`config.mk`:
```
export PLATFORM = ihp-sg13g2
export DESIGN_NAME = icepic_prog_loader
export DESIGN_NICKNAME = d
export VERILOG_FILES = /design/src/rtl/icepic_prog_loader.sv
export SDC_FILE = /design/constraint.sdc
export NUM_CORES = 1
export LEC_CHECK = 0
export ABC_AREA = 0
export CAP_MARGIN = 40
export CELL_PAD_IN_SITES_DETAIL_PLACEMENT = 0
export CELL_PAD_IN_SITES_GLOBAL_PLACEMENT = 2
export CORE_MARGIN = 20
export CORE_UTILIZATION = 44
export CTS_BUF_LIST = sg13g2_buf_2
export CTS_CLUSTER_DIAMETER = 30
export CTS_CLUSTER_SIZE = 4
export DETAILED_ROUTE_END_ITERATION = 6
export DONT_BUFFER_PORTS = 1
export PLACE_DENSITY_LB_ADDON = 0.1
export SLEW_MARGIN = 30
export SYNTH_ARGS = -nofsm -noshare
export SYNTH_HDL_FRONTEND = slang
export SYNTH_SLANG_ARGS = --single-unit
```
`constraint.sdc`:
```
create_clock -name clk -period 2.65 [get_ports clk]
set_input_delay 0.265 -clock clk [delete_from_list [all_inputs] [get_ports clk]]
set_output_delay 0.265 -clock clk [all_outputs]
set_load 0.05 [all_outputs]
```
`src/rtl/icepic_prog_loader.sv`:
```
// Byte-stream loader for iCEPIC program RAM: packs little-endian byte pairs into
// INST_W-bit words (LOAD) or writes FILL_WORD over an address range (FILL).
module icepic_prog_loader #(
    parameter int                INST_W    = 12,
    parameter int                ADDR_W    = 9,
    parameter logic [INST_W-1:0] FILL_WORD = '0
) (
    input  logic              clk,
    input  logic              rst,
    input  logic              start,
    input  logic              mode,
    input  logic [ADDR_W-1:0] base_addr,
    input  logic [ADDR_W:0]   word_count,
    input  logic              in_valid,
    input  logic [7:0]        in_data,
    output logic              in_ready,
    output logic              mem_we,
    output logic [ADDR_W-1:0] mem_addr,
    output logic [INST_W-1:0] mem_wdata,
    output logic              busy,
    output logic              done,
    output logic              err_range,
    output logic [7:0]        checksum
);

    localparam int         HB      = INST_W - 8;
    localparam logic [7:0] HI_USED = 8'((1 << HB) - 1);

    typedef enum logic [2:0] {IDLE, LO, HI, WR, FILL, FIN} state_t;

    state_t            state;
    logic [ADDR_W-1:0] addr;
    logic [ADDR_W:0]   remaining;
    logic [7:0]        word_lo;
    logic              accept;

    assign accept = in_valid && in_ready;

    // Outputs are registered alongside the state they belong to, so each one
    // is valid during the same cycle that the FSM sits in the matching state.
    always_ff @(posedge clk) begin
        if (rst) begin
            state     <= IDLE;
            addr      <= '0;
            remaining <= '0;
            word_lo   <= '0;
            in_ready  <= 1'b0;
            mem_we    <= 1'b0;
            mem_addr  <= '0;
            mem_wdata <= '0;
            busy      <= 1'b0;
            done      <= 1'b0;
            err_range <= 1'b0;
            checksum  <= '0;
        end else begin
            case (state)
                IDLE: begin
                    if (start) begin
                        checksum  <= '0;
                        err_range <= 1'b0;
                        busy      <= 1'b1;
                        addr      <= base_addr;
                        remaining <= word_count;
                        if (word_count == '0) begin
                            done  <= 1'b1;
                            state <= FIN;
                        end else if (!mode) begin
                            in_ready <= 1'b1;
                            state    <= LO;
                        end else begin
                            // First fill write lands in the very first FILL cycle.
                            mem_we    <= 1'b1;
                            mem_addr  <= base_addr;
                            mem_wdata <= FILL_WORD;
                            addr      <= base_addr + 1'b1;
                            remaining <= word_count - 1'b1;
                            state     <= FILL;
                        end
                    end
                end
                LO: begin
                    if (accept) begin
                        word_lo  <= in_data;
                        checksum <= checksum + in_data;
                        state    <= HI;
                    end
                end
                HI: begin
                    if (accept) begin
                        checksum <= checksum + in_data;
                        if ((in_data & ~HI_USED) != '0) begin
                            err_range <= 1'b1;
                        end
                        mem_we    <= 1'b1;
                        mem_addr  <= addr;
                        mem_wdata <= {in_data[HB-1:0], word_lo};
                        addr      <= addr + 1'b1;
                        remaining <= remaining - 1'b1;
                        in_ready  <= 1'b0;
                        state     <= WR;
                    end
                end
                WR: begin
                    mem_we <= 1'b0;
                    if (remaining == '0) begin
                        done  <= 1'b1;
                        state <= FIN;
                    end else begin
                        in_ready <= 1'b1;
                        state    <= LO;
                    end
                end
                FILL: begin
                    if (remaining == '0) begin
                        mem_we <= 1'b0;
                        done   <= 1'b1;
                        state  <= FIN;
                    end else begin
                        mem_addr  <= addr;
                        addr      <= addr + 1'b1;
                        remaining <= remaining - 1'b1;
                    end
                end
                FIN: begin
                    done  <= 1'b0;
                    busy  <= 1'b0;
                    state <= IDLE;
                end
                default: state <= IDLE;
            endcase
        end
    end

endmodule
```
==> results.md, run 1 <==
Floorplan:
- The well tap count is 0.
- From bottom edge to top edge, the die measures around 170 microns.
- In this run the count of I/O pins placed on the die edge is 66.
- The die covers 0.02913 sq mm.
- For this configuration, the core starts out at a cell density of 0.4630.
- The number of rows created at floorplan is 33.
- The die is 170.7 microns wide.
- The core area is 0.01623 sq mm.

Synth:
- The synthesized flop and latch total is 64.
- The library cell occupying the most area in the post-synthesis netlist is dfrbpq_1.
- The post-synthesis mux area share is 0.004830.
- After synthesis, the netlist uses 35 different library cells.
- The post-synthesis share of cell area spent on xor and xnor gates is 0.04058.
- After synthesis, the largest family of logic cells by area is simple AND/OR/NAND/NOR gates.
- Yosys attributes the largest share of cell area to dfrbpq_1 42%, nor2_1 5.8%, nand2_1 5.7%, o21ai_1 5.4%, a21oi_1 4.8%.
- After synthesis, the most frequently instantiated cells are 64 x dfrbpq_1, 60 x nor2_1, 59 x nand2_1.
- A synthesized cell averages about 14 sq um.
- The synthesized netlist occupies a cell area of 0.007513 sq mm.
- In the synthesized netlist the dominant register cell turns out to be dfrbpq_1.
- Yosys instantiated no cell more often than dfrbpq_1.
- The share of synthesized area in the top cell type comes to 0.4174.
- Of the total synthesized cell area, the portion taken by AND, OR, NAND and NOR gates is 0.2768.
- The register area share after synthesis is 0.4174.
- Synthesis produced 519 cells.
- For this run, the number of Yosys warnings is 1.
- The complex-gate fraction of the synthesized area is 0.1911.

Detailed routing:
- The antenna violation net count after detailed routing is 0.
- For this run, design rule violations remaining after detail routing come to 0.
- Wire segments on Metal3 add up to 6957 microns in the final route.
- The vias per cell is 6.241.
- The routed wire length is 15170 microns.
- The routed length per placed instance is 25.58 microns.
- Before antenna repair, the detailed router went through 4 iterations.
- The total via count in the routed design is 3701.
- The length of routed wiring on Metal2 is between 7000 and 8000 microns.
- Detailed routing placed a total of 241 microns of wire on Metal4.
- The first routing iteration left around 170 violations.

Global routing:
- The pin count of the biggest net entering global routing is 65.
- The number of global-route vias before repair is roughly 3800.
- The leftover overflow at the end of global routing is 0.
- The number of antenna violations at the first check in global routing is 0.
- The overall track demand over capacity in global routing is 0.07215.
- The first global-routing pass estimated 23980 microns of wire.

Layout:
- In the final layout, the multi-input gates occupy 0.003857 sq mm.
- For this run, the post-layout net count is ~630.
- In the final layout, the share of cells above drive strength 1 is 0.06071.
- 0 antenna diodes ended up in the layout.
- From synthesis to final layout, the design area changed by 6.134%.
- The finished cells cover 0.007974 sq mm.
- The area taken by flip-flops and latches is 0.003135 sq mm.
- The layout has 989 filler cells.

CTS:
- The clock reaches the later pin of the worst-skew pair after 0.33 ns.
- No sink is reached through more buffers than the 2 on the longest clock path.
- For this design, the sink count on the clock tree is 64.
- After clock tree synthesis, the clock-pin slew on the worst setup and hold paths is 0.06 ns.
- The number of buffers inserted during clock tree synthesis is 17.
- The H-tree level count is 4.
- The CTS root buffer is buf_2.
- TritonCTS built the clock tree.

Place:
- Before CTS, the worst setup slack after placement is 0.7434 ns.
- The placed wire-length estimate after detailed placement is approximately 11000 microns.
- Port buffering added 0 buffers.
- The placed instance area is 0.007771 sq mm.
- The global placer's final weighted congestion is 0.4891.

Timing:
- The clock period could shrink to 1.828 ns.
- The setup violation total in the final timing report is 0.
- The setup TNS is 0 ns.
- The slack of the critical path is 0.8219 ns.
- At the pin with the least slew margin, the transition time is 0.4816 ns.
- The max-fanout violation count is 2.
- The final critical-path share of the clock period is 0.6898.
- The worst clock skew is 0.01702 ns.
- The hold slack is 0.01080 ns.
- The number of pins exceeding their max-slew limit in the final report is 0.
- Setup repair after global routing left no endpoint under its margin.
- The relative slew slack is 0.8079.
- The final-report hold violation count is 0.
- The maximum achievable frequency is ~0.55 GHz.

Worst setup path:
- In this run the critical register-to-register path is launched from remaining[1].
- The signal arrival time at the worst endpoint is 2.02 ns.
- The critical path startpoint category is a flop.
- The capturing element type of the critical path is a flop.
- The critical path starts at remaining[1].
- At the worst endpoint, the required time is 2.84 ns.
- The maximum fanout count along the critical path is 8.
- The startpoint-to-endpoint class of the critical path is reg2reg.

Pwr:
- The worst IR drop on VDD is 2595 uV.
- The power density normalized to cell area is 354.0 mW/mm^2.
- The leakage power is 536.1 nW.

Outcome:
- The final reports fail on max-fanout violations.
- The flow ran to the end, but the final reports show violations.

Flow run:
- The tool flagged a number of max-cap violations equal to 0.

Hold path:
- The type of the most critical hold path is in2reg.
- The start point of the worst hold path is rst.
## layout make-up
class                   instances  area share
multi-input cells             398      0.4837
tie cells                      64     0.05825
clock buffers                  17     0.01934
inverters                      15     0.01024
repair buffers                 35     0.03527
flip-flops and latches         64      0.3932
## cell families after synthesis
logic type / after synthesis
XOR/XNOR: 21
AO/OA/AOI/OAI: 139
other: 1
flip-flops: 64
AND/OR/NAND/NOR: 236
multiplexers: 2
buffers and inverters: 56
## worst max-delay path, cell delays in order (launching register included)
cell and delay (ns):
dfrbpq_1 0.21, or4_1 0.30, nor4_2 0.30, a221oi_1 0.18, buf_1 0.17, buf_1 0.16
buf_1 0.16, o21ai_1 0.07, a22oi_1 0.09, nor2_1 0.06
## report_power, final
part	internal, mW	switching, mW
registers	1.50	0.187
logic	0.285	0.497
clock network	0.124	0.224
## placed cells by master (no fill, tap or decap), types with 9 or more instances in the layout
cell,count
a21oi_1,40
a21oi_2,11
a22oi_1,29
buf_1,32
buf_2,17
dfrbpq_1,64
inv_1,15
nand2_1,59
nand2b_1,16
nand3_1,19
nand4_1,9
nor2_1,60
nor3_1,15
o21ai_1,45
tiehi,64
xor2_1,13
## layer usage
layer | up-vias | global-route usage | part of all wire
Metal3 | 50 | 0.1206 | 0.46
Metal2 | 1696 | 0.1725 | 0.52
Metal4 | 2 | 0.0007899 | 0.016
Metal1 | 1953 | - | -
Metal5 | - | 0.0004900 | 0.0015
## state kept, by name, indices dropped and copies added, names as in the netlist
register	flops
checksum	8
state	3
busy	1
in_ready	1
mem_addr	9
addr	9
err_range	1
mem_we	1
done	1
word_lo	8
mem_wdata	12
remaining	10
## through the flow
step,total power [mW],util,instances
after floorplan,2.401,-,582
after global routing,2.993,0.4914,593
after CTS,2.838,0.4894,591
after global placement,2.484,0.4789,573
final,2.823,0.4914,593
after detailed placement,2.495,0.4789,573
## timing repair
action | in CTS | in global routing
setup buffers | 0 | 0
resized for setup | 0 | 0
hold endpoints to repair | 1 | 20
endpoints found under the setup margin | 0 | 0
hold buffers | 1 | 2
## final timing paths
| check | to | slack, ns | cells after the start |
|---|---|---|---|
| worst max-delay path | remaining[4] | 0.82 | 9 |
| worst min-delay path | checksum[3] | 0.01 | 1 |
| worst max register to register | remaining[4] | 0.82 | 9 |
| worst min register to register | word_lo[7] | 0.31 | 2 |
No activity file was read; power rests on OpenSTA's default activity.
==> run 2, diff against run 1 <==
- CORE_UTILIZATION: 44 -> 37
- clock period: 2.65 -> 1.6 ns (I/O delays scaled with it)
==> run 2 against run 1 <==
  * The flow still finishes with violations (max-fanout violations)
  * Register-to-register slack got worse by 0.66 ns
  * Count of clock-buffer cells in the layout unchanged
  * Utilization decreased by 5.0 points
  * Via count increased by 5.1%
  * Fmax increased by 27%
  * Sequential share of layout area decreased by 2.5 points
  * Total power increased by 71%
  * Critical path type unchanged
  * Combinational power increased by 88%
  * Final area increased by 6.9%
  * Non-clock buffer count increased by 47
  * Clock skew decreased by 0.0038 ns
  * Critical endpoint is now mem_addr[6]
==> results.md, run 2 (same netlist as run 1, synthesis figures left out) <==
Outcome:
- Outcome: complete, but fails checks (unchanged).
- Violated checks: max-fanout violations (unchanged).

Global routing:
- The number of global-route vias before repair is 3912 (was 3803).
- The first-pass GRT wire length is 25810 microns (was 23980 microns).
- The number of antenna violations at the first check in global routing was 0 (unchanged).
- The leftover overflow at the end of global routing is 0 (unchanged).
- The pin count of the biggest net entering global routing is 60 (was 65).
- The overall track demand over capacity in global routing is 0.06792 (was 0.07215).

Detailed routing:
- The routed wire length is 17010 microns (was 15170 microns).
- The iteration count of the initial detailed-routing pass came to 4 (unchanged).
- The routed length per placed instance came to 26.58 microns (was 25.58 microns).
- The vias per cell is 6.075 (was 6.241).
- The number of violations reported at the end of detailed-routing iteration 0 was 193 (was 171).
- The number of remaining DRC errors is 0 (unchanged).
- The total via count in the routed design came to 3888 (was 3701).
- The antenna violation net count after detailed routing is 0 (unchanged).

Floorplan:
- The I/O pin total is 66 (unchanged).
- The starting density of the core was 0.3886 (was 0.4630).
- The die span in x was 182.5 microns (was 170.7 microns).
- The core area is 0.01933 sq mm (was 0.01623 sq mm).
- The number of rows created at floorplan came to 36 (was 33).
- The well tap count came to 0 (unchanged).
- The die extent in y is 182.5 microns (was 170.7 microns).
- The area enclosed by the die boundary was 0.03331 sq mm (was 0.02913 sq mm).

Timing:
- The slack of the critical path is 0.1641 ns (was 0.8219 ns).
- The setup violation total in the final timing report is 0 (unchanged).
- The worst clock skew is 0.01318 ns (was 0.01702 ns).
- The maximum achievable frequency is 0.6964 GHz (was 0.5470 GHz).
- The max-fanout violation count was 1 (was 2).
- The number of pins exceeding their max-slew limit in the final report is 0 (unchanged).
- The relative slew slack was 0.8764 (was 0.8079).
- The post-layout minimum cycle time is 1.436 ns (was 1.828 ns).
- The setup TNS was 0 ns (unchanged).
- The slew at the pin closest to its max-slew limit was 0.3100 ns (was 0.4816 ns).
- The final critical-path share of the clock period was 0.8974 (was 0.6898).
- Setup repair after global routing missed its margin: no (unchanged).
- The final-report hold violation count is 0 (unchanged).

Place:
- The total placed cells including tap cells is 592 (was 573).
- The post-place setup slack is 0.06974 ns (was 0.7434 ns).
- The global placer's final weighted congestion is 0.5132 (was 0.4891).
- The count of buffers from port buffering came to 0 (unchanged).
- The placed wire-length estimate after detailed placement is 12360 microns (was 11400 microns).

Worst setup path:
- The capturing element type of the critical path is a flop (unchanged).
- The worst-path cell with the longest stage delay is or4_1 (unchanged).
- The startpoint-to-endpoint class of the critical path is reg2reg (unchanged).
- The critical path startpoint category is a flop (unchanged).
- The maximum fanout count along the critical path is 8 (unchanged).
- The required time of the worst setup path came to 1.80 ns (was 2.84 ns).
- The worst flop-to-flop path startpoint is remaining[1] (unchanged).
- The number of cells on the worst reg-to-reg path came to 8 (was 9).
- The highest cell delay on the worst timing path was 0.24 ns (was 0.30 ns).
- Critical path cell sequence: or4_1 > nor4_2 > a221oi_1 > o21ai_1 > buf_1 > a21oi_1 > a21oi_2 > nor2_1 (was or4_1 > nor4_2 > a221oi_1 > buf_1 > buf_1 > buf_1 > o21ai_1 > a22oi_1 > nor2_1).
- The destination of the worst register-to-register timing path was mem_addr[6] (was remaining[4]).
- The register-to-register path setup slack is 0.16 ns (was 0.82 ns).
- The signal arrival time at the worst endpoint is 1.63 ns (was 2.02 ns).

CTS:
- The CTS root buffer is buf_2 (unchanged).
- The H-tree level count is 4 (unchanged).
- The number of buffers inserted during clock tree synthesis is 17 (unchanged).
- The maximum buffer depth of the clock tree came to 2 (unchanged).
- The clock insertion delay at the later pin of the skew report is 0.33 ns (about the same).
- The number of sinks on the clock net is 64 (unchanged).
- The CTS tree is built (unchanged).
- The clock-pin slew reported for the worst setup and hold paths after clock tree synthesis is 0.06 ns (about the same).
- The number of buffers inserted to repair setup after CTS came to 0 (unchanged).

Pwr:
- The leakage power came to 698.4 nW (was 536.1 nW).
- The total power is 4.834 mW (was 2.823 mW).
- The proportion of power drawn by flip-flops and latches came to 0.574 (was 0.599).
- The portion of total power attributed to combinational logic is 0.304 (was 0.277).
- The clock network power share is 0.122 (was 0.124).
- The total internal power is 3.255 mW (was 1.913 mW).
- The net switching share of the total power is 0.3266 (was 0.3220).
- The net switching power is 1.579 mW (was 0.9089 mW).
- The worst IR drop on VDD is 6015 uV (was 2595 uV).
- The power density normalized to cell area is 567.0 mW/mm^2 (was 354.0 mW/mm^2).

Layout:
- The antenna cell count came to 0 (unchanged).
- The flip-flop count of the largest register, all copies and words added is 12 (unchanged).
- The count of non-filler cells in the finished layout is 640 (was 593).
- The area added between synthesis and finish was 13.48% (was 6.134%).
- The final core utilization is 0.4410 (was 0.4914).
- Biggest registers after layout: mem_wdata (12), remaining (10) (unchanged).
- The layout net count came to 674 (was 627).
- The proportion of layout cells with a drive suffix above 1 came to 0.07500 (was 0.06071).
- Top library cells by usage in the layout, fill and taps aside: 64 x dfrbpq_1, 64 x tiehi, 60 x nor2_1 (unchanged).
- The register name with the most flops was mem_wdata (unchanged).
- The number of fillers in the final layout is 1230 (was 989).

Hold path:
- The start point of the worst hold path was base_addr[3] (was rst).
- The type of the most critical hold path is in2reg (unchanged).
- The end point of the worst hold path is mem_addr[3] (was checksum[3]).
- The worst hold path depth was 4 (was 1).

Flow run:
- The reported max-cap violation count is 0 (unchanged).
-- run 2: changes by cell type in the layout (fill, tap and decap cells not counted), sizes merged --
cell         change
buf             +30
dlygate4sd3     +17
-- run 2: how the worst max path moves through the flow --
stage	startpoint	end	slack, ns
floorplan	remaining[1]	mem_addr[0]	0.21
global placement	word_count[8]	mem_addr[4]	0.12
detailed placement	word_count[8]	mem_addr[4]	0.07
CTS	state[2]	mem_addr[6]	0.05
global route	state[2]	remaining[1]	0.02
finish	remaining[1]	mem_addr[6]	0.16
-- run 2: timing repair --
action,4_1_cts,5_1_grt
hold buffers,12,8
endpoints found under the setup margin,0,13
resized for setup,0,2
hold endpoints to repair,59,10
-- run 2: cell type report --
| type | count | area, sq um | share of cell area |
|---|---|---|---|
| Clock buffer | 17 | 154.2 | 0.01809 |
| Inverter | 15 | 81.65 | 0.009577 |
| Multi-Input combinational cell | 398 | 3865 | 0.4533 |
| Sequential cell | 64 | 3135 | 0.3677 |
| Tie cell | 64 | 464.5 | 0.05448 |
| Timing Repair Buffer | 82 | 825.6 | 0.09683 |
-- run 2: power by group through the flow --
stage               Combinational (mW)  Clock (mW)  Sequential (mW)
finish                            1.47       0.589             2.77
global route                      1.65       0.687             2.80
CTS                               1.44       0.620             2.78
detailed placement                1.39           0             2.82
global placement                  1.39           0             2.82
floorplan                         1.19           0             2.78
-- run 2: per-stage QoR --
step	area (sq um)	hold WS, ns
global placement	7958	0.2461
global route	8526	0.001264
floorplan	7971	0.2658
finish	8526	0.03952
detailed placement	7958	0.2522
CTS	8308	0.001990
-- run 2: metal layers --
metal,vias up,part of all wire,global-route usage,wire [microns]
Metal1,2039,-,-,-
Metal3,77,0.50,0.1220,8590
Metal5,-,0,0,0
Metal2,1772,0.47,0.1527,8027
Metal4,0,0.023,0,392
-- run 2: critical path: cells and delay by family (launching register included) --
family                 cells  cell delay [ns]
buffers and inverters      1             0.24
AND/OR/NAND/NOR            3             0.45
AO/OA/AOI/OAI              4             0.42
flip-flops                 1             0.21
==> run 3, diff against run 2 <==
- CORE_ASPECT_RATIO: default -> 0.75
- CTS_BUF_LIST: sg13g2_buf_2 -> sg13g2_buf_8
==> run 3 against run 2 <==
  * The flow finishes with violations (negative hold slack, max-fanout violations)
  * Largest power group unchanged
  * Critical endpoint is now addr[6]
  * Register-to-register slack got worse by 0.05 ns
  * Utilization fell by 0.37 points
  * Highest routed layer unchanged
  * Largest cell class unchanged
  * Total power rose by 14%
  * Global-route usage fell by 0.11 points
==> results.md, run 3 (same netlist as run 1, synthesis figures left out) <==
Detailed routing:
- The number of violations reported at the end of detailed-routing iteration 0 was 192 (was 193).
- The iteration count of the initial detailed-routing pass is 4 (unchanged).
- The vias per cell is 6.067 (was 6.075).
- The number of remaining DRC errors came to 0 (unchanged).
- The routed wire length is 15940 microns (was 17010 microns).
- The antenna violation net count after detailed routing is 0 (unchanged).
- The routed length per placed instance is 25.96 microns (was 26.58 microns).
- The total via count in the routed design is 3725 (was 3888).

Timing:
- The slew at the pin closest to its max-slew limit came to 0.3164 ns (was 0.3100 ns).
- The post-layout minimum cycle time is 1.487 ns (was 1.436 ns).
- Setup repair after global routing missed its margin: no (unchanged).
- The hold slack is -0.004781 ns (was 0.03952 ns).
- The number of pins exceeding their max-slew limit in the final report is 0 (unchanged).
- The relative slew slack came to 0.8738 (was 0.8764).
- The slack of the critical path is 0.1135 ns (was 0.1641 ns).
- The worst clock skew was 0.004443 ns (was 0.01318 ns).
- The final critical-path share of the clock period is 0.9291 (was 0.8974).
- The final-report hold violation count came to 4 (was 0).
- The setup TNS is 0 ns (unchanged).
- The max-fanout violation count is 1 (unchanged).
- The maximum achievable frequency was 0.6727 GHz (was 0.6964 GHz).
- The setup violation total in the final timing report is 0 (unchanged).

Worst setup path:
- Counting stages on the worst path, the most repeated cell is buf_1.
- The signal arrival time at the worst endpoint was 1.58 ns (was 1.63 ns).
- The worst-path cell with the longest stage delay was a21o_1 (was or4_1).
- The capturing element type of the critical path is a flop (unchanged).
- The critical path startpoint category is a flop (unchanged).
- The required time of the worst setup path came to 1.69 ns (was 1.80 ns).
- The worst flop-to-flop path startpoint is state[1] (was remaining[1]).
- The startpoint-to-endpoint class of the critical path is reg2reg (unchanged).
- The destination of the worst register-to-register timing path is addr[6] (was mem_addr[6]).
- The maximum fanout count along the critical path was 8 (unchanged).
- The register-to-register path setup slack is 0.11 ns (was 0.16 ns).
- The number of cells on the worst reg-to-reg path is 10 (was 8).
- Critical path cell sequence: buf_1 > inv_1 > buf_1 > nand2_1 > a21o_1 > buf_8 > buf_1 > nor4_1 > a221oi_1 > o21ai_1 (was or4_1 > nor4_2 > a221oi_1 > o21ai_1 > buf_1 > a21oi_1 > a21oi_2 > nor2_1).
- The highest cell delay on the worst timing path is 0.20 ns (was 0.24 ns).

CTS:
- The clock insertion delay at the later pin of the skew report is 0.23 ns (was 0.33 ns).
- The CTS root buffer is buf_8 (was buf_2).
- The H-tree level count is 4 (unchanged).
- The quantity of hold-fixing buffers added after cts was 0 (was 12).
- The CTS tree was built (unchanged).
- The number of buffers inserted during clock tree synthesis is 17 (unchanged).
- The maximum buffer depth of the clock tree is 2 (unchanged).
- The number of sinks on the clock net was 64 (unchanged).
- The clock-pin slew reported for the worst setup and hold paths after clock tree synthesis is 0.03 ns (was 0.06 ns).

Layout:
- The count of non-filler cells in the finished layout is 614 (was 640).
- Biggest registers after layout: mem_wdata (12), remaining (10) (unchanged).
- The area taken by flip-flops and latches is 0.003135 sq mm (unchanged).
- The final core utilization is 0.4373 (was 0.4410).
- The register name with the most flops was mem_wdata (unchanged).
- The flip-flop count of the largest register, all copies and words added is 12 (unchanged).
- The proportion of layout cells with a drive suffix above 1 is 0.07980 (was 0.07500).
- The antenna cell count was 0 (unchanged).
- Top library cells by usage in the layout, fill and taps aside: 64 x dfrbpq_1, 64 x tiehi, 60 x nor2_1 (unchanged).
- The total area of multi-input combinational cells is 0.003861 sq mm (was 0.003865 sq mm).
- The final design area excluding fillers is 0.008412 sq mm (was 0.008526 sq mm).
- The layout net count was 648 (was 674).
- The area added between synthesis and finish came to 11.95% (was 13.48%).
- The number of fillers in the final layout is 1227 (was 1230).

Global routing:
- The pin count of the biggest net entering global routing was 65 (was 60).
- The leftover overflow at the end of global routing came to 0 (unchanged).
- The number of antenna violations at the first check in global routing is 0 (unchanged).
- The overall track demand over capacity in global routing is 0.06685 (was 0.06792).
- The first-pass GRT wire length was 25520 microns (was 25810 microns).
- The number of global-route vias before repair came to 3924 (was 3912).

Outcome:
- Outcome: complete, but fails checks (unchanged).
- Violated checks: negative hold slack, max-fanout violations (was max-fanout violations).

Floorplan:
- The starting density of the core is 0.3906 (was 0.3886).
- The I/O pin total came to 66 (unchanged).
- The number of rows created at floorplan is 31 (was 36).
- The core area is 0.01924 sq mm (was 0.01933 sq mm).
- The well tap count is 0 (unchanged).
- The die span in x was 204.5 microns (was 182.5 microns).
- The area enclosed by the die boundary is 0.03342 sq mm (was 0.03331 sq mm).
- The die extent in y is 163.4 microns (was 182.5 microns).

Pwr:
- The total power is 5.492 mW (was 4.834 mW).
- The power density normalized to cell area is 653.0 mW/mm^2 (was 567.0 mW/mm^2).
- The worst IR drop on VDD came to 29810 uV (was 6015 uV).
- The leakage power is 702.4 nW (was 698.4 nW).

Place:
- The placed wire-length estimate after detailed placement is 12110 microns (was 12360 microns).
- The total placed cells including tap cells was 594 (was 592).
- The count of buffers from port buffering came to 0 (unchanged).
- The global placer's final weighted congestion came to 0.4961 (was 0.5132).
- The post-place setup slack is 0.002356 ns (was 0.06974 ns).
- The placed instance area is 0.007972 sq mm (was 0.007958 sq mm).

Flow run:
- The reported max-cap violation count was 0 (unchanged).

Hold path:
- The worst hold path depth is 1 (was 4).
- The type of the most critical hold path is in2reg (unchanged).
- The end point of the worst hold path was addr[2] (was mem_addr[3]).
- The start point of the worst hold path was rst (was base_addr[3]).
[run 3: worst max path at each step]
stage,cells after the start,startpoint,to
floorplan,11,remaining[1],mem_addr[0]
global placement,7,word_count[1],mem_addr[6]
detailed placement,7,word_count[1],mem_addr[1]
CTS,9,remaining[2],remaining[3]
global route,11,state[1],addr[5]
finish,10,state[1],addr[6]
[run 3: where the power goes]
part	switching (mW)	internal [mW]	total [mW]
logic	0.906	0.564	1.47
clock network	0.468	0.771	1.24
registers	0.273	2.51	2.78
[run 3: what timing repair did]
action | 4_1_cts | 5_1_grt
setup buffers | 0 | 3
resized for setup | 0 | 7
setup endpoints to repair | 0 | 23
[run 3: critical path, delay by kind of cell, from the launching register on]
| family | cells | cell delay (ns) |
|---|---|---|
| flops | 1 | 0.17 |
| buf+inv | 5 | 0.56 |
| compound gates | 3 | 0.36 |
| simple gates | 2 | 0.27 |
[run 3: final cells by class]
class,instances,area share
multi-input cells,398,0.4590
flip-flops and latches,64,0.3727
clock buffers,17,0.04767
repair buffers,56,0.05565
tie cells,64,0.05522
inverters,15,0.009707
[run 3: metal layers]
layer | global-route usage | up-vias | routed length (microns)
Metal5 | 0 | - | 0
Metal4 | 0 | 0 | 92
Metal3 | 0.1204 | 36 | 7953
Metal2 | 0.1502 | 1705 | 7893
Metal1 | - | 1984 | -
